==> src/rtl/stopwatch_pkg.sv <==
// Shared types and helpers for the BCD lap stopwatch: FSM state encoding,
// BCD digit constants and the load-value digit clamp.
package stopwatch_pkg;

  localparam int unsigned BCD_DIGIT_W = 4;
  localparam logic [BCD_DIGIT_W-1:0] BCD_MAX = 4'd9;

  typedef enum logic [1:0] {
    IDLE    = 2'd0,
    RUNNING = 2'd1,
    PAUSED  = 2'd2,
    EXPIRED = 2'd3
  } sw_state_e;

  // Non-decimal nibbles (A..F) saturate to 9
  function automatic logic [BCD_DIGIT_W-1:0] clamp_bcd_digit(
    input logic [BCD_DIGIT_W-1:0] d
  );
    return (d > BCD_MAX) ? BCD_MAX : d;
  endfunction

endpackage

==> src/rtl/bcd_digit_counter.sv <==
// One registered BCD digit (0..9) with load, count enable, direction and
// carry/borrow chaining to the next more significant digit.
module bcd_digit_counter
  import stopwatch_pkg::*;
(
  input  logic                   clk,
  input  logic                   sync_reset,
  input  logic                   en,
  input  logic                   down,
  input  logic                   load,
  input  logic [BCD_DIGIT_W-1:0] load_val,
  input  logic                   carry_in,
  output logic [BCD_DIGIT_W-1:0] digit,
  output logic                   carry_out
);

  logic at_limit_c;

  // Digit is about to roll over: 9->0 counting up, 0->9 counting down
  assign at_limit_c = down ? (digit == '0) : (digit == BCD_MAX);
  assign carry_out  = en && carry_in && at_limit_c;

  always_ff @(posedge clk) begin
    if (sync_reset) begin
      digit <= '0;
    end else if (load) begin
      digit <= load_val;
    end else if (en && carry_in) begin
      if (at_limit_c) begin
        digit <= down ? BCD_MAX : '0;
      end else if (down) begin
        digit <= digit - BCD_DIGIT_W'(1);
      end else begin
        digit <= digit + BCD_DIGIT_W'(1);
      end
    end
  end

endmodule

==> src/rtl/bcd_lap_stopwatch.sv <==
// BCD up/down stopwatch with prescaler, pause, countdown expiry and optional
// lap freeze (enabled by defining BCD_LAP_STOPWATCH_LAP_EN).
module bcd_lap_stopwatch
  import stopwatch_pkg::*;
#(
  parameter int unsigned NUM_DIGITS     = 4,
  parameter int unsigned TICKS_PER_UNIT = 50000000,
  parameter int unsigned PRESCALE_W     = 26
) (
  input  logic                              clk,
  input  logic                              sync_reset,
  input  logic                              start,
  input  logic                              continue_pause,
  input  logic                              lap,
  input  logic                              mode_down,
  input  logic [NUM_DIGITS*BCD_DIGIT_W-1:0] load_bcd,
  output logic [NUM_DIGITS*BCD_DIGIT_W-1:0] digits_bcd,
  output logic                              running,
  output logic                              lap_active,
  output logic                              expired,
  output logic                              overflow
);

  localparam int unsigned COUNT_W = NUM_DIGITS * BCD_DIGIT_W;
  localparam logic [PRESCALE_W-1:0] PRESC_LAST = PRESCALE_W'(TICKS_PER_UNIT - 1);

  sw_state_e             state_q;
  sw_state_e             state_d;
  logic                  mode_q;
  logic [PRESCALE_W-1:0] presc_q;
  logic                  running_q;
  logic                  expired_q;
  logic                  overflow_q;

  logic [COUNT_W-1:0]    count_c;
  logic [COUNT_W-1:0]    load_val_c;
  logic [NUM_DIGITS:0]   carry_c;
  logic                  advance_c;
  logic                  tick_c;
  logic                  load_zero_c;
  logic                  hit_zero_c;
  logic                  wrap_c;

  // Up mode starts from zero; down mode loads the clamped preset
  for (genvar g = 0; g < NUM_DIGITS; g++) begin : g_load
    assign load_val_c[g*BCD_DIGIT_W +: BCD_DIGIT_W] =
      mode_down ? clamp_bcd_digit(load_bcd[g*BCD_DIGIT_W +: BCD_DIGIT_W]) : '0;
  end

  assign load_zero_c = mode_down && (load_val_c == '0);
  assign tick_c      = advance_c && (presc_q == PRESC_LAST);
  // 0..01 in BCD is numerically 1, so the decrement that lands on zero is easy to spot
  assign hit_zero_c  = mode_q && tick_c && (count_c == COUNT_W'(1));
  assign wrap_c      = !mode_q && carry_c[NUM_DIGITS];

  // State register
  always_ff @(posedge clk) begin
    if (sync_reset) begin
      state_q <= IDLE;
    end else begin
      state_q <= state_d;
    end
  end

  // Next-state logic; start overrides everything, then pause/resume
  always_comb begin
    state_d = state_q;
    if (start) begin
      state_d = load_zero_c ? EXPIRED : RUNNING;
    end else begin
      case (state_q)
        RUNNING: begin
          if (continue_pause) begin
            state_d = PAUSED;
          end else if (hit_zero_c) begin
            state_d = EXPIRED;
          end
        end
        PAUSED: begin
          if (continue_pause) begin
            state_d = RUNNING;
          end
        end
        default: state_d = state_q;
      endcase
    end
  end

  // Datapath control: time only advances while staying in RUNNING
  always_comb begin
    advance_c = 1'b0;
    if (!start && (state_q == RUNNING) && !continue_pause) begin
      advance_c = 1'b1;
    end
  end

  assign carry_c[0] = tick_c;

  for (genvar g = 0; g < NUM_DIGITS; g++) begin : g_digit
    bcd_digit_counter u_digit (
      .clk        (clk),
      .sync_reset (sync_reset),
      .en         (advance_c),
      .down       (mode_q),
      .load       (start),
      .load_val   (load_val_c[g*BCD_DIGIT_W +: BCD_DIGIT_W]),
      .carry_in   (carry_c[g]),
      .digit      (count_c[g*BCD_DIGIT_W +: BCD_DIGIT_W]),
      .carry_out  (carry_c[g+1])
    );
  end

  // Prescaler, mode and sticky status flags
  always_ff @(posedge clk) begin
    if (sync_reset) begin
      mode_q     <= 1'b0;
      presc_q    <= '0;
      running_q  <= 1'b0;
      expired_q  <= 1'b0;
      overflow_q <= 1'b0;
    end else begin
      running_q <= (state_d == RUNNING);
      if (start) begin
        mode_q     <= mode_down;
        presc_q    <= '0;
        expired_q  <= load_zero_c;
        overflow_q <= 1'b0;
      end else begin
        if (advance_c) begin
          presc_q <= tick_c ? '0 : presc_q + PRESCALE_W'(1);
        end
        if (hit_zero_c) begin
          expired_q <= 1'b1;
        end
        if (wrap_c) begin
          overflow_q <= 1'b1;
        end
      end
    end
  end

  assign running  = running_q;
  assign expired  = expired_q;
  assign overflow = overflow_q;

`ifdef BCD_LAP_STOPWATCH_LAP_EN
  logic [COUNT_W-1:0] snap_q;
  logic               lap_q;
  logic               do_lap_c;

  assign do_lap_c = lap && !start && !continue_pause &&
                    ((state_q == RUNNING) || (state_q == PAUSED));

  // Lap toggles the freeze; restart or expiry releases it
  always_ff @(posedge clk) begin
    if (sync_reset) begin
      lap_q  <= 1'b0;
      snap_q <= '0;
    end else if (start || hit_zero_c) begin
      lap_q <= 1'b0;
    end else if (do_lap_c) begin
      lap_q <= !lap_q;
      if (!lap_q) begin
        snap_q <= count_c;
      end
    end
  end

  assign lap_active = lap_q;
  assign digits_bcd = lap_q ? snap_q : count_c;
`else
  logic lap_unused;

  assign lap_unused = lap;
  assign lap_active = 1'b0;
  assign digits_bcd = count_c;
`endif

endmodule

==> config.mk <==
export PLATFORM = asap7
export DESIGN_NAME = bcd_lap_stopwatch
export DESIGN_NICKNAME = d
export VERILOG_FILES = /design/src/rtl/stopwatch_pkg.sv /design/src/rtl/bcd_digit_counter.sv /design/src/rtl/bcd_lap_stopwatch.sv
export SDC_FILE = /design/constraint.sdc
export NUM_CORES = 1
export LEC_CHECK = 0
export ABC_CLOCK_PERIOD_IN_PS = 790
export BUFFER_PORTS_ARGS = -buffer_cell BUFx2_ASAP7_75t_R
export CORE_MARGIN = 1
export CORE_UTILIZATION = 44
export CORNER = WC
export CTS_CLUSTER_SIZE = 10
export DETAILED_ROUTE_END_ITERATION = 8
export PLACE_DENSITY = 0.71
export REMOVE_ABC_BUFFERS = 1
export SYNTH_ARGS = -nofsm -noshare
export SYNTH_HDL_FRONTEND = slang
export SYNTH_SLANG_ARGS = --single-unit
==> constraint.sdc <==
# times in ps, capacitances in fF
create_clock -name clk -period 790 [get_ports clk]
set_clock_uncertainty 15 [all_clocks]
set_input_delay 79 -clock clk [delete_from_list [all_inputs] [get_ports clk]]
set_output_delay 79 -clock clk [all_outputs]
set_load 2 [all_outputs]
## Word-level counts from Yosys, hierarchy flattened

Cells that the tools add are included.

- Bits in registers: 48
- Output and inout bits: 20
- Logic and storage cells: 100

- $add $sub $neg: 9
- $lt $le $gt $ge: 4
- Equal/unequal tests: 9
- Mux-type cells: 39
- Reduce and logical (&&, ||, !) cells: 29

Operators with widths:

| operator | number |
|---|---|
| $mux 4 | 25 |
| $add 26x1->26 const B | 1 |
| $eq 26x26->1 const B | 1 |
| $mux 26 | 1 |
| $add 4x1->4 const B | 4 |
| $eq 16x1->1 const B | 1 |
| $eq 4x4->1 const B | 4 |
| $gt 4x4->1 const B | 4 |
| $logic_not 16->1 | 1 |
| $logic_not 4->1 | 4 |
| $sub 4x1->4 const B | 4 |
| $logic_and 1x1->1 | 15 |
| $mux 2 | 5 |
| $reduce_bool 2->1 | 5 |
| $mux 1 | 7 |
| $eq 2x1->1 const B | 2 |
| $pmux 2 s2 | 1 |
| $logic_not 1->1 | 3 |
| $eq 2x2->1 const B | 1 |
| $reduce_or 2->1 | 1 |

## Longest topological paths before layout

Gate-level depths: netlist (run 1).

- Depth in word-level cells: 14
- Depth in mapped cells: 8

## By module

Synthesis (run 1) repeated with hierarchy kept, for this count alone.

- Cell total of the unflattened synthesis: 440
- Area total of the unflattened synthesis: 52.255 µm²

By module, submodules not included:

| module | times used | cells each | area each (µm²) | seq. area each (µm²) |
|---|---|---|---|---|
| bcd_lap_stopwatch | 1 | 244 | 29.102 | 9.331 |
| bcd_digit_counter | 4 | 49 | 5.788 | 1.166 |

## Worst setup path before layout (run 1)

OpenSTA, ideal clock, no wires.

- Kind: register to register
- From: reg presc_q[0]
- To: reg presc_q[21]
- Library setup time: 28.2 ps
- Data arrival time: 465.0 ps
- Required time: 746.8 ps
- Path slack: 281.9 ps
- Cell stages (with the launch flop): 7
- Cells stage by stage: DFFHQNx1 OR3x1 OR4x2 OR4x2 OR4x1 XOR2x2 AND2x2

- Cells in the longest elaborated chain, start to end: 3
- Elaborated cells between the ends (all ways): 4

RTL lines:

| element | RTL line | text |
|---|---|---|
| from (decl) | bcd_lap_stopwatch.sv:30 | `logic [PRESCALE_W-1:0] presc_q;` |
| from (signal assigned) | bcd_lap_stopwatch.sv:130 | `presc_q <= tick_c ? '0 : presc_q + PRESCALE_W'(1);` |
| branches (longest 2 deep; another with $add 26x1->26) | - |  |
| $mux 26 * | bcd_lap_stopwatch.sv:130 |  |

Every way passes the cells marked *.
A chain may end at the register's enable or synchronous reset.

## Final worst setup path (run 1)

Ends and elaborated chain as after synthesis.

==> out/qor.log, run 1 <==
INFO  setup_path     worst_path_max_delay_cell=DFFHQNx1
INFO  drt            wire_per_inst=1.82um
INFO  pwr            power_frac_seq=0.521
INFO  timing         min_period_over_period=0.693
INFO  cts            cts_tree=built
INFO  die            num_io_pins=42
INFO  cts            clk_pin_slew=74ps
INFO  synth          synth_largest_type_area_fraction=0.307
INFO  pwr            peakVddDrop=0.000834V
INFO  drt            avgViaCountPerCell=7.18
INFO  timing         max-slew-margin-rel=0.197
INFO  cts            cts-buffers-inserted=5
INFO  setup_path     critical_path.max_stage_delay=122ps
INFO  die            floorplan.initialDensity=0.450
INFO  timing         upper_clock_frequency_limit=1.83GHz
INFO  die            std_cell_rows=37
INFO  drt            drt.antenna.violating_nets=0
INFO  setup_path     critPathMostFrequentCell=OR4x2
INFO  synth          async_flop_share=0
INFO  synth          yosysSeqAreaShare=0.307
INFO  pwr            share_of_total_power_in_the_clock_network=0.280
INFO  cts            cts-root-buf=BUFx2
INFO  flow_run       max_cap_viol_count=0
INFO  cts            clock_sink_count=48
INFO  cts            cts_buffer_depth=2
INFO  synth          synthTopCellsByCount=DFFHQNx1 (48), INVx1 (35), OR3x1 (28)
INFO  drt            drcViolationCount=0
INFO  finish         antenna-diode-count=0
INFO  drt            drt-initial-drc-count=86
INFO  timing         grt_setup_unrepaired=no
INFO  setup_path     critPathKind=register to register
INFO  finish         synthToLayoutAreaGrowth=8.41%
INFO  setup_path     start_kind=register
INFO  synth          synth_cell_types=35
INFO  global_route   grt_start_max_net_pins=22
INFO  pwr            power.total=117uW
INFO  finish         filler_cell_count=518
INFO  pwr            power_report.internal_total=84.2uW
INFO  run_status     run_status=complete, no violations
INFO  timing         final_worst_path_period_need=548ps
INFO  finish         stdcell_area=49.4squm
INFO  die            die_w=12.2um
INFO  placement      gp_congestion=0.551
INFO  setup_path     worstPathMaxFanout=6
INFO  synth          synth_cells=375
INFO  finish         finalNetCount=420
INFO  setup_path     critical_path.endpoint_type=register
INFO  global_route   grt_first_pass_wirelength=1430um
INFO  drt            vias=3,369
INFO  synth          yosysWarnings=1
INFO  die            die_area=148squm
INFO  drt            drt-total-wl=855um
INFO  die            die_y=12.2um
INFO  placement      placed_cell_area=48.5squm
INFO  synth          netlist_area=45.6squm
INFO  setup_path     crit_chain=OR3x1 -> OR4x2 -> OR4x2 -> OR4x1 -> XOR2x2 -> AND2x2
INFO  pwr            power_density=2370nW/um^2
INFO  pwr            pwr-share-comb=0.198
INFO  cts            htree_levels=2
INFO  synth          synthesis.area_per_instance=0.122squm
INFO  worst_hold_path hp-class=input port to register
INFO  pwr            static-leakage-power=591nW
INFO  synth          synth_area_leader_cell=DFFHQNx1
INFO  pwr            p_switching=32.5uW
INFO  timing         worst_pin_slew=257ps
INFO  placement      total_of_buffers_placed_on_input_and_output_ports=39
INFO  setup_path     worstPathRequired=842ps
INFO  die            fp.coreArea=101squm
INFO  global_route   grt_pass1_vias=3,203
INFO  setup_path     crit_arrival=599ps
INFO  pwr            sw_frac_of_total=0.277
INFO  placement      place_hpwl=654um
INFO  timing         hold_viol=0
INFO  drt            drt_pass1_iterations=4
INFO  synth          synth_area_leaders=DFFHQNx1 (31%), OR3x1 (5.4%), NAND2x1 (5.2%)
INFO  timing         max_transition_viols_final=0
INFO  timing         setup_viol=0
INFO  timing         timing.setup.tns=0ps
INFO  synth          synth_seq_cells=48
INFO  finish         ratio_of_cells_with_drive_above_1_in_the_final_layout=0.334
INFO  cts            worstSkewPairLatency=87ps
INFO  synth          yosys.cell_count.top_type=DFFHQNx1
INFO  global_route   grt.overflow.total=0
INFO  global_route   grt.total_usage=0.0707
INFO  synth          ys.flop_type=DFFHQNx1
[power by group through the flow]
stage | combinational (mW) | clock [mW] | sequential, mW
6_report | 0.0233 | 0.0329 | 0.0611
5_1_grt | 0.0244 | 0.0348 | 0.0613
4_1_cts | 0.0233 | 0.0334 | 0.0611
3_5_place_dp | 0.0231 | 0 | 0.0634
3_3_place_gp | 0.0230 | 0 | 0.0634
2_1_floorplan | 0.0170 | 0 | 0.0635
[final cells by class]
type	instances	area [sq um]	share of cell area
Inverter	35	1.53	0.0310
Sequential cell	48	14.0	0.283
Multi-Input combinational cell	262	27.8	0.563
Tie cell	1	0.0437	0.000885
Timing Repair Buffer	41	2.99	0.0605
Clock inverter	1	0.102	0.00206
Clock buffer	7	0.773	0.0156
Tap cell	74	2.16	0.0436
[placed cells by master, fill, tap and decap left out, types with 2 or more instances in the layout]
master | synthesis | routed
DFFHQNx1 | 48 | 48
BUFx2 | 24 | 46
INVx1 | 35 | 35
OR3x1 | 28 | 28
NAND2x1 | 27 | 27
AND3x1 | 23 | 23
AO21x1 | 18 | 18
OA21x2 | 18 | 18
NOR2x1 | 14 | 14
AND2x2 | 14 | 14
OA211x2 | 14 | 14
OR4x1 | 13 | 13
XNOR2x2 | 12 | 12
AND4x1 | 11 | 11
OR2x2 | 9 | 9
AOI21x1 | 9 | 9
AO32x1 | 9 | 9
XOR2x2 | 9 | 9
OAI21x1 | 5 | 5
OR5x1 | 5 | 5
AND5x1 | 4 | 4
FAx1 | 4 | 4
OR4x2 | 3 | 3
NOR3x1 | 2 | 2
AO22x1 | 2 | 2
OAI22x1 | 2 | 2
BUFx10 | 0 | 2
[logic make-up (layout without fill, tap and decap cells)]
logic type / after synthesis / after routing / synth area share
flip-flops: 48 / 48 / 0.307
adder cells (fa/ha/maj): 4 / 4 / 0.0179
buffers and inverters: 64 / 84 / 0.0815
XOR/XNOR: 22 / 22 / 0.0777
other: 1 / 1 / 0.000959
AO/OA/AOI/OAI: 80 / 80 / 0.194
AND/OR/NAND/NOR: 156 / 156 / 0.321
[state kept, by name, summed over array words and instances (netlist names)]
name and cells:
running 1, state_q 2, g_digit.u_digit.digit 16, mode_q 1, presc_q 26, overflow 1, expired 1
[worst max-delay path, delay by kind of cell, from the launching register on]
kind	cells	cell delay, ps
simple gates	5	337
xor+xnor	1	52
flops	1	122
[routing by layer]
layer	share of wire	GRT usage	vias up	wire, um
M1	-	-	1343	-
M7	0	0	-	0
M6	0	0	0	0
M4	0.092	0.0171	26	79
M5	0.026	0.0158	0	22
M2	0.38	0.161	1794	322
M3	0.50	0.149	206	430
[stage by stage]
| step | util | setup slack (ps) | std cells | hold slack, ps |
|---|---|---|---|---|
| after global placement | 0.478 | 263 | 460 | 73.7 |
| final | 0.487 | 242 | 469 | 17.6 |
| after global routing | 0.487 | 229 | 469 | 13.1 |
| after detailed placement | 0.478 | 258 | 460 | 76.1 |
| after CTS | 0.487 | 244 | 469 | 15.3 |
| after floorplan | - | 173 | 346 | 58.8 |
[what timing repair did]
| action | CTS | global route |
|---|---|---|
| setup buffers | 0 | 0 |
| hold endpoints to repair | 1 | 0 |
| hold buffers | 1 | 0 |
| gates resized for setup | 0 | 0 |
[worst paths after layout]
path,depth (start not counted),to,slack (ps),startpoint
setup reg to reg,6,presc_q[21],242,presc_q[0]
hold / removal,3,state_q[1],18,sync_reset
setup / recovery,6,presc_q[21],242,presc_q[0]
hold reg to reg,1,presc_q[17],73,presc_q[17]
No activity file was read; power rests on OpenSTA's default activity.
==> run 2, diff against run 1 <==
ABC_AREA = 1   (was not set)
ABC_CLOCK_PERIOD_IN_PS = 500   (was 790)
PLACE_DENSITY = 0.72   (was 0.71)
clock period = 500 ps   (was 790 ps; I/O delays follow)
==> run 2 against run 1 <==
Compared with the run above:
- first-iteration DRC count is 50% lower
- area after synthesis is 30% higher
- die area is 25% higher
- via count is 24% higher
- cell area is 31% higher
- highest routed layer unchanged
- register-to-register slack worse by 220 ps
- routed wire length is 31% higher
- sequential power is 58% higher
- fmax is 15% higher
- worst setup slack worse by 220 ps
- clock-buffer cell count is 1 lower
- global-route usage is 0.74 points higher
==> out/qor.log, run 2 <==
INFO  timing         max-slew-margin-rel=0.567 [+0.370]
INFO  synth          synth_largest_type_area_fraction=0.236 [-0.0707]
INFO  pwr            peakVddDrop=0.00119V [+43%]
INFO  synth          synthesis.area_per_instance=0.117squm [-4.1%]
INFO  timing         hold_viol=0 [unchanged]
INFO  timing         setup_viol=0 [unchanged]
INFO  timing         upper_clock_frequency_limit=2.11GHz [+15%]
INFO  worst_hold_path worst_hold_path_depth=5 [+2]
INFO  setup_path     crit_arrival=522ps [-78 ps]
INFO  drt            drt-initial-drc-count=43 [-50%]
INFO  drt            drcViolationCount=0 [unchanged]
INFO  worst_hold_path min_from=load_bcd[13]
INFO  finish         largestRegisters=presc_q: 26 flops, g_digit.u_digit.digit: 16 flops, state_q: 2 flops
INFO  finish         synthToLayoutAreaGrowth=9.65%
INFO  die            std_cell_rows=42 [+14%]
INFO  global_route   grt.overflow.total=0 [unchanged]
INFO  global_route   grt_start_max_net_pins=20 [-9.1%]
INFO  drt            dr_wl_m3=546um [+27%]
INFO  finish         stdcell_area=65.0squm [+31%]
INFO  setup_path     critPathKind=register to register
INFO  placement      gp_congestion=0.559 [+1.5%]
INFO  pwr            sw_frac_of_total=0.329 [+0.0522]
INFO  synth          async_flop_share=0 [unchanged]
INFO  cts            cts_buffer_depth=2 [unchanged]
INFO  setup_path     worstPathRequired=547ps [-295 ps]
INFO  pwr            static-leakage-power=717nW [+21%]
INFO  timing         worst_pin_slew=139ps [-118 ps]
INFO  synth          synth_seq_cells=48 [unchanged]
INFO  pwr            power_report.internal_total=133uW [+58%]
INFO  setup_path     worstPathMaxFanout=8 [+2]
INFO  cts            worstSkewPairLatency=88ps [about the same]
INFO  finish         finalNetCount=579 [+38%]
INFO  setup_path     r2r-start=mode_q
INFO  finish         most_frequent_cells_in_the_layout=NAND2x1 (76), INVx1 (67), NOR2x1 (59)
INFO  die            die_w=13.6um [+12%]
INFO  setup_path     r2r_endpoint=g_digit[2].u_digit.digit[0]
INFO  cts            cts-root-buf=BUFx4
INFO  drt            wire_per_inst=1.76um [-3.4%]
INFO  drt            drt-total-wl=1120um [+31%]
INFO  synth          synth_area_leaders=DFFHQNx1 (24%), NAND2x1 (11%), NOR2x1 (8.7%)
INFO  die            die_y=13.6um [+12%]
INFO  pwr            pwr-share-comb=0.267 [+0.069]
INFO  cts            cts_tree=built
INFO  finish         largest_register_ffs=26 [unchanged]
INFO  drt            wl_m2=453um [+41%]
INFO  cts            cts-buffers-inserted=5 [unchanged]
INFO  finish         top_register=presc_q
INFO  synth          ys.flop_type=DFFHQNx1
INFO  pwr            power_frac_seq=0.484 [-0.037]
INFO  setup_path     r2r_slack=25ps [-217 ps]
INFO  pwr            p_switching=65.6uW [+100%]
INFO  cts            htree_levels=2 [unchanged]
INFO  finish         filler_cell_count=710 [+37%]
INFO  synth          yosysWarnings=1 [unchanged]
INFO  synth          netlist_area=59.3squm [+30%]
INFO  synth          synthTopCellsByCount=NAND2x1 (76), INVx1 (67), NOR2x1 (59)
INFO  drt            avgViaCountPerCell=6.56 [-8.7%]
INFO  finish         ratio_of_cells_with_drive_above_1_in_the_final_layout=0.274 [-0.0598]
INFO  cts            clock_sink_count=48 [unchanged]
INFO  global_route   grt_first_pass_wirelength=1850um [+29%]
INFO  timing         max_transition_viols_final=0 [unchanged]
INFO  placement      total_of_buffers_placed_on_input_and_output_ports=39 [unchanged]
INFO  drt            vias=4,186 [+24%]
INFO  setup_path     start_kind=register
INFO  synth          synth_cells=508 [+35%]
INFO  global_route   grt_pass1_vias=3,956 [+24%]
INFO  timing         final_worst_path_period_need=475ps [-72.9 ps]
INFO  synth          yosysSeqAreaShare=0.236 [-0.0707]
INFO  die            floorplan.initialDensity=0.452 [+0.00247]
INFO  pwr            share_of_total_power_in_the_clock_network=0.249 [-0.031]
INFO  finish         antenna-diode-count=0 [unchanged]
INFO  worst_hold_path hp-class=input port to register
INFO  placement      place_hpwl=914um [+40%]
INFO  pwr            power.total=199uW [+70%]
INFO  synth          synth_cell_types=39 [+11%]
INFO  timing         min_period_over_period=0.949 [+0.256]
INFO  timing         grt_setup_unrepaired=no
INFO  die            num_io_pins=42 [unchanged]
INFO  drt            drt.antenna.violating_nets=0 [unchanged]
INFO  synth          synth_area_leader_cell=DFFHQNx1
INFO  die            die_area=185squm [+25%]
INFO  finish         layout.cells.most_common=NAND2x1
INFO  drt            drt_pass1_iterations=3 [-1]
INFO  run_status     run_status=complete, no violations
INFO  worst_hold_path worst_hold_path.endpoint=g_digit[3].u_digit.digit[1]
INFO  setup_path     critical_path.endpoint_type=register
INFO  cts            clk_pin_slew=42ps [-32 ps]
INFO  flow_run       max_cap_viol_count=0 [unchanged]
INFO  synth          yosys.cell_count.top_type=NAND2x1
INFO  drt            routed-wl-m4=94um [+19%]
INFO  finish         final_core_utilization=0.496 [+0.00828]
INFO  global_route   grt.total_usage=0.0781 [+0.00736]
INFO  die            fp.coreArea=131squm [+29%]
INFO  setup_path     worstRegToRegCells=9 [+3]
INFO  placement      placed_cell_area=63.9squm [+32%]
INFO  pwr            power_density=3070nW/um^2 [+29%]
==> run 2: cell types whose count changed after synthesis, moves of 13 or more <==
cell / previous run / this run
NOR2x1: 14 / 59
OAI21x1: 5 / 32
INVx1: 35 / 67
NAND3x1: 1 / 15
BUFx2: 24 / 8
OR4x1: 13 / 0
OR3x1: 28 / 10
AOI21x1: 9 / 28
NAND2x1: 27 / 76
==> run 2: layout make-up <==
class                      instances  area (sq um)  area share
inverter                          80          3.73      0.0575
sequential                        48          14.0       0.215
timing repair buffer              53          3.95      0.0608
clock inverter                     2         0.175     0.00269
multi-input combinational        364          40.0       0.616
clock buffer                       6         0.627     0.00965
tap                               84          2.45      0.0377
tie                                1        0.0437    0.000673
==> run 2: cell families (layout without fill, tap and decap cells) <==
logic type,count (synthesis),after routing,synth area share
AOI/OAI and AO/OA,104,104,0.201
xor gates and xnor gates,13,13,0.0352
buffers and inverters,95,141,0.0881
and+or+nand+nor,243,243,0.425
DFF,48,48,0.236
adders and majority gates,4,4,0.0138
other,1,1,0.000738
==> run 2: how the worst max path moves through the flow <==
stage | slack [ps] | startpoint | end | cells past startpoint
CTS | 24 | mode_q | g_digit[2].u_digit.digit[2] | 9
finish | 25 | mode_q | g_digit[2].u_digit.digit[0] | 9
floorplan | -34 | mode_q | g_digit[2].u_digit.digit[0] | 9
global placement | 40 | mode_q | g_digit[2].u_digit.digit[3] | 9
detailed placement | 35 | mode_q | g_digit[2].u_digit.digit[2] | 9
global route | 6 | mode_q | g_digit[2].u_digit.digit[0] | 9
==> run 2: critical path, stage by stage (launching register included) <==
cell and delay [ps]:
DFFHQNx1 128, INVx3 51, NAND2x1 41, OAI21x1 22
NAND2x1 39, INVx1 28, NAND2x1 33, OA21x2 52
NAND2x1 20, AOI21x1 19
==> run 2: stage by stage <==
stage | setup TNS (ps) | setup slack [ps] | hold slack, ps | instances
floorplan | -309 | -34.3 | 26.3 | 493
global placement | 0 | 39.8 | 78.8 | 627
detailed placement | 0 | 34.5 | 78.0 | 627
CTS | 0 | 24.2 | 0.978 | 638
global route | 0 | 6.05 | 2.82 | 638
finish | 0 | 25.3 | 2.80 | 638
==> run 2: routing by layer <==
metal  vias to the layer above  share of wire  track usage
M4                          28          0.084       0.0224
M5                           0          0.026       0.0204
M3                         187           0.49        0.155
M7                           -              0            0
M1                        1706              -            -
M6                           0              0            0
M2                        2265           0.40        0.182
==> run 2: repair_timing <==
item | CTS | global route
hold buffers | 3 | 0
setup buffers | 0 | 0
endpoints found under the hold margin | 3 | 0
resized for setup | 0 | 0
==> run 2: power by group through the flow <==
stage	Sequential [mW]	Clock (mW)	Combinational, mW
final	0.0966	0.0496	0.0531
after global routing	0.0969	0.0530	0.0557
after CTS	0.0966	0.0506	0.0531
after detailed placement	0.100	0	0.0526
after global placement	0.100	0	0.0521
after floorplan	0.100	0	0.0398
==> run 3, diff against run 2 <==
SYNTH_HIERARCHICAL = 1   (was not set)
SYNTH_MINIMUM_KEEP_SIZE = 0   (was not set)
==> run 3 against run 2 <==
Compared with the run above:
- clock-buffer cell count stayed put
- routed wire length rose by 1.8%
- the run now ends with negative setup slack unresolved
- critical path depth is 8 higher
- final cell count up 14%
- synthesized cell count fell by 2.8%
- area after synthesis fell by 7.1%
- sequential power down 2.6%
- clock power increased by 29%
==> out/qor.log, run 3 <==
INFO  setup_path     start_kind=register
INFO  drt            wire_per_inst=1.58um [-10%]
INFO  finish         finalNetCount=668 [+15%]
INFO  die            num_io_pins=42 [unchanged]
INFO  cts            cts_tree=built
INFO  timing         max-slew-margin-rel=0.277 [-0.290]
INFO  synth          synth_seq_cells=48 [unchanged]
INFO  cts            cts_buffer_depth=2 [unchanged]
INFO  setup_path     r2r_endpoint=g_digit[3].u_digit/digit[3]
INFO  finish         post_layout_nonfiller_instances=725 [+14%]
INFO  timing         timing.setup.tns=-973ps [-973 ps]
INFO  drt            drt-initial-drc-count=59 [+37%]
INFO  finish         antenna-diode-count=0 [unchanged]
INFO  synth          async_flop_share=0 [unchanged]
INFO  drt            drcViolationCount=0 [unchanged]
INFO  timing         fin_hold_ws=2.35ps [-0.448 ps]
INFO  finish         stdcell_area=69.7squm [+7.2%]
INFO  placement      total_of_buffers_placed_on_input_and_output_ports=39 [unchanged]
INFO  run_status     run_status=complete, but fails checks
INFO  setup_path     r2r_slack=-120ps [-146 ps]
INFO  finish         synthToLayoutAreaGrowth=26.5%
INFO  timing         worst_pin_slew=231ps [+92.7 ps]
INFO  timing         max_transition_viols_final=0 [unchanged]
INFO  drt            vias=4,559 [+8.9%]
INFO  worst_hold_path hp-class=input port to register
INFO  timing         hold_viol=0 [unchanged]
INFO  die            fp.coreArea=123squm [-6.0%]
INFO  timing         setup_viol=11 [+11]
INFO  pwr            static-leakage-power=890nW [+24%]
INFO  synth          ys.flop_type=DFFHQNx1
INFO  synth          synth_area_leaders=DFFHQNx1 (25%), AOI21x1 (8.9%), NOR2x1 (7.5%)
INFO  timing         final_worst_path_period_need=620ps [+146 ps]
INFO  timing         fin_ws=-120ps [-146 ps]
INFO  finish         largestRegisters=presc_q: 26 flops, g_digit.u_digit/digit: 16 flops, state_q: 2 flops
INFO  synth          synth_cells=494 [-2.8%]
INFO  drt            dr_wl_m3=606um [+11%]
INFO  finish         most_frequent_cells_in_the_layout=BUFx2 (141), INVx1 (88), DFFHQNx1 (48)
INFO  synth          yosys.cell_count.top_type=INVx1
INFO  global_route   grt_first_pass_wirelength=1900um [+2.5%]
INFO  timing         min_period_over_period=1.24 [+0.291]
INFO  global_route   grt.overflow.total=0 [unchanged]
INFO  worst_hold_path worst_hold_path_depth=4 [-1]
INFO  global_route   grt_start_max_net_pins=30 [+50%]
INFO  placement      placed_cell_area=66.6squm [+4.1%]
INFO  setup_path     r2r-start=presc_q[22]
INFO  synth          netlist_area=55.1squm [-7.1%]
INFO  cts            clk_pin_slew=47ps [+5 ps]
INFO  setup_path     critical_path.endpoint_type=register
INFO  die            std_cell_rows=41 [-2.4%]
INFO  placement      place_hpwl=926um [+1.4%]
INFO  cts            worstSkewPairLatency=87ps [about the same]
INFO  cts            clock_sink_count=48 [unchanged]
INFO  run_status     violations=negative setup slack
INFO  synth          synth_cell_types=34 [-13%]
INFO  timing         upper_clock_frequency_limit=1.61GHz [-23%]
INFO  drt            drt.antenna.violating_nets=0 [unchanged]
INFO  placement      placement.setup.worst_slack=-148ps [-183 ps]
INFO  setup_path     worstRegToRegCells=17 [+8]
INFO  drt            routed-wl-m4=74um [-21%]
INFO  synth          yosysSeqAreaShare=0.254 [+0.0180]
INFO  finish         ratio_of_cells_with_drive_above_1_in_the_final_layout=0.392 [+0.118]
INFO  synth          yosysWarnings=36 [+35]
INFO  worst_hold_path worst_hold_path.endpoint=g_digit[1].u_digit/digit[1]
INFO  cts            htree_levels=2 [unchanged]
INFO  synth          synthTopCellsByCount=INVx1 (88), DFFHQNx1 (48), NOR2x1 (47)
INFO  die            die_w=13.2um [-3.1%]
INFO  setup_path     worstPathMaxFanout=4 [-4]
INFO  global_route   grt.total_usage=0.0810 [+0.00295]
INFO  synth          synth_largest_type_area_fraction=0.254 [+0.0180]
INFO  synth          synthesis.area_per_instance=0.111squm [-4.5%]
INFO  die            die_y=13.2um [-3.1%]
INFO  global_route   grt_pass1_vias=4,322 [+9.3%]
INFO  cts            cts-root-buf=BUFx4
INFO  finish         layout.cells.most_common=BUFx2
INFO  flow_run       max_cap_viol_count=0 [unchanged]
INFO  drt            drt-total-wl=1140um [+1.8%]
INFO  drt            wl_m2=440um [-2.9%]
INFO  pwr            power_density=3130nW/um^2 [+1.9%]
INFO  finish         top_register=presc_q
INFO  die            die_area=174squm [-6.1%]
INFO  drt            avgViaCountPerCell=6.29 [-4.2%]
INFO  timing         grt_setup_unrepaired=yes
INFO  setup_path     critPathKind=register to register
INFO  cts            cts.hold.buffers_added=0 [-3]
INFO  placement      dpl.cell_count=700 [+12%]
INFO  setup_path     worstPathRequired=546ps [about the same]
INFO  synth          synth_area_leader_cell=DFFHQNx1
INFO  cts            cts-buffers-inserted=5 [unchanged]
INFO  setup_path     crit_arrival=666ps [+145 ps]
INFO  die            floorplan.initialDensity=0.447 [-0.00508]
INFO  placement      gp_congestion=0.543 [-2.8%]
INFO  worst_hold_path min_from=load_bcd[5]
INFO  pwr            peakVddDrop=0.00182V [+53%]
INFO  finish         largest_register_ffs=26 [unchanged]
INFO  drt            drt_pass1_iterations=4 [+1]
==> run 3: changes by cell type after synthesis, moves of 8 or more <==
cell	before	now
NAND2x1	76	40
AOI21x1	28	42
INVx1	67	88
AND3x1	18	45
AND2x2	20	29
NAND3x1	15	1
NOR2x1	59	47
OAI21x1	32	24
==> run 3: area by class of cell <==
| cell class | count | area [sq um] |
|---|---|---|
| Fill cell | 666 | 53.5 |
| Timing Repair Buffer | 150 | 11.2 |
| Clock inverter | 2 | 0.190 |
| Multi-Input combinational cell | 338 | 36.4 |
| Inverter | 98 | 4.46 |
| Clock buffer | 6 | 0.948 |
| Tap cell | 82 | 2.39 |
| Sequential cell | 48 | 14.0 |
| Tie cell | 1 | 0.0437 |
==> run 3: worst max-delay path: stages, from the launching register on <==
cell and delay (ps):
DFFHQNx1 92, NOR2x1 26, AND3x2 49, AND2x4 33, NAND2x2 14, NOR2x1 20
AND2x2 35, OA21x2 36, AND2x4 29, OA21x2 34, AND2x4 28, OA21x2 34
AND2x4 31, NOR2x2 19, INVx1 23, OA21x2 37, OAI21x1 18, AOI21x1 18
==> run 3: worst max-delay path by stage <==
| stage | from | to | slack, ps |
|---|---|---|---|
| after floorplan | mode_q | g_digit[3].u_digit/digit[3] | -184 |
| after global placement | presc_q[21] | g_digit[3].u_digit/digit[2] | -139 |
| after detailed placement | presc_q[21] | g_digit[3].u_digit/digit[2] | -148 |
| after CTS | presc_q[22] | g_digit[3].u_digit/digit[2] | -122 |
| after global routing | presc_q[21] | g_digit[3].u_digit/digit[3] | -140 |
| final | presc_q[22] | g_digit[3].u_digit/digit[3] | -120 |
==> run 3: report_power, final <==
group / switching [mW] / internal [mW] / total [mW]
Sequential: 0.00241 / 0.0915 / 0.0941
Combinational: 0.0321 / 0.0268 / 0.0596
Clock: 0.0323 / 0.0318 / 0.0641
==> run 3: logic make-up (layout without fill, tap and decap cells) <==
logic type | Yosys count | count (layout) | synth area share
AOI/OAI and AO/OA | 112 | 112 | 0.237
xor gates and xnor gates | 8 | 8 | 0.0233
adders and majority gates | 4 | 4 | 0.0148
buffers and inverters | 107 | 256 | 0.0930
DFF | 48 | 48 | 0.254
other | 1 | 1 | 0.000794
and+or+nand+nor | 214 | 214 | 0.377
==> run 3: repair_timing <==
| action | 4_1_cts | 5_1_grt |
|---|---|---|
| pin swaps | 7 | 7 |
| endpoints found under the setup margin | 16 | 20 |
| resized for setup | 11 | 9 |
| setup buffers | 6 | 11 |
==> run 3: metal layers <==
layer	GRT usage	part of all wire	vias up
M1	-	-	1888
M2	0.181	0.38	2439
M3	0.179	0.53	202
M4	0.0151	0.065	25
M5	0.0155	0.020	3
M6	0	0	2
M7	0	0	-
==> run 3: stage by stage <==
stage	power [mW]	util
2_1_floorplan	0.139	-
3_3_place_gp	0.156	0.540
3_5_place_dp	0.156	0.540
4_1_cts	0.218	0.557
5_1_grt	0.225	0.566
6_report	0.218	0.566
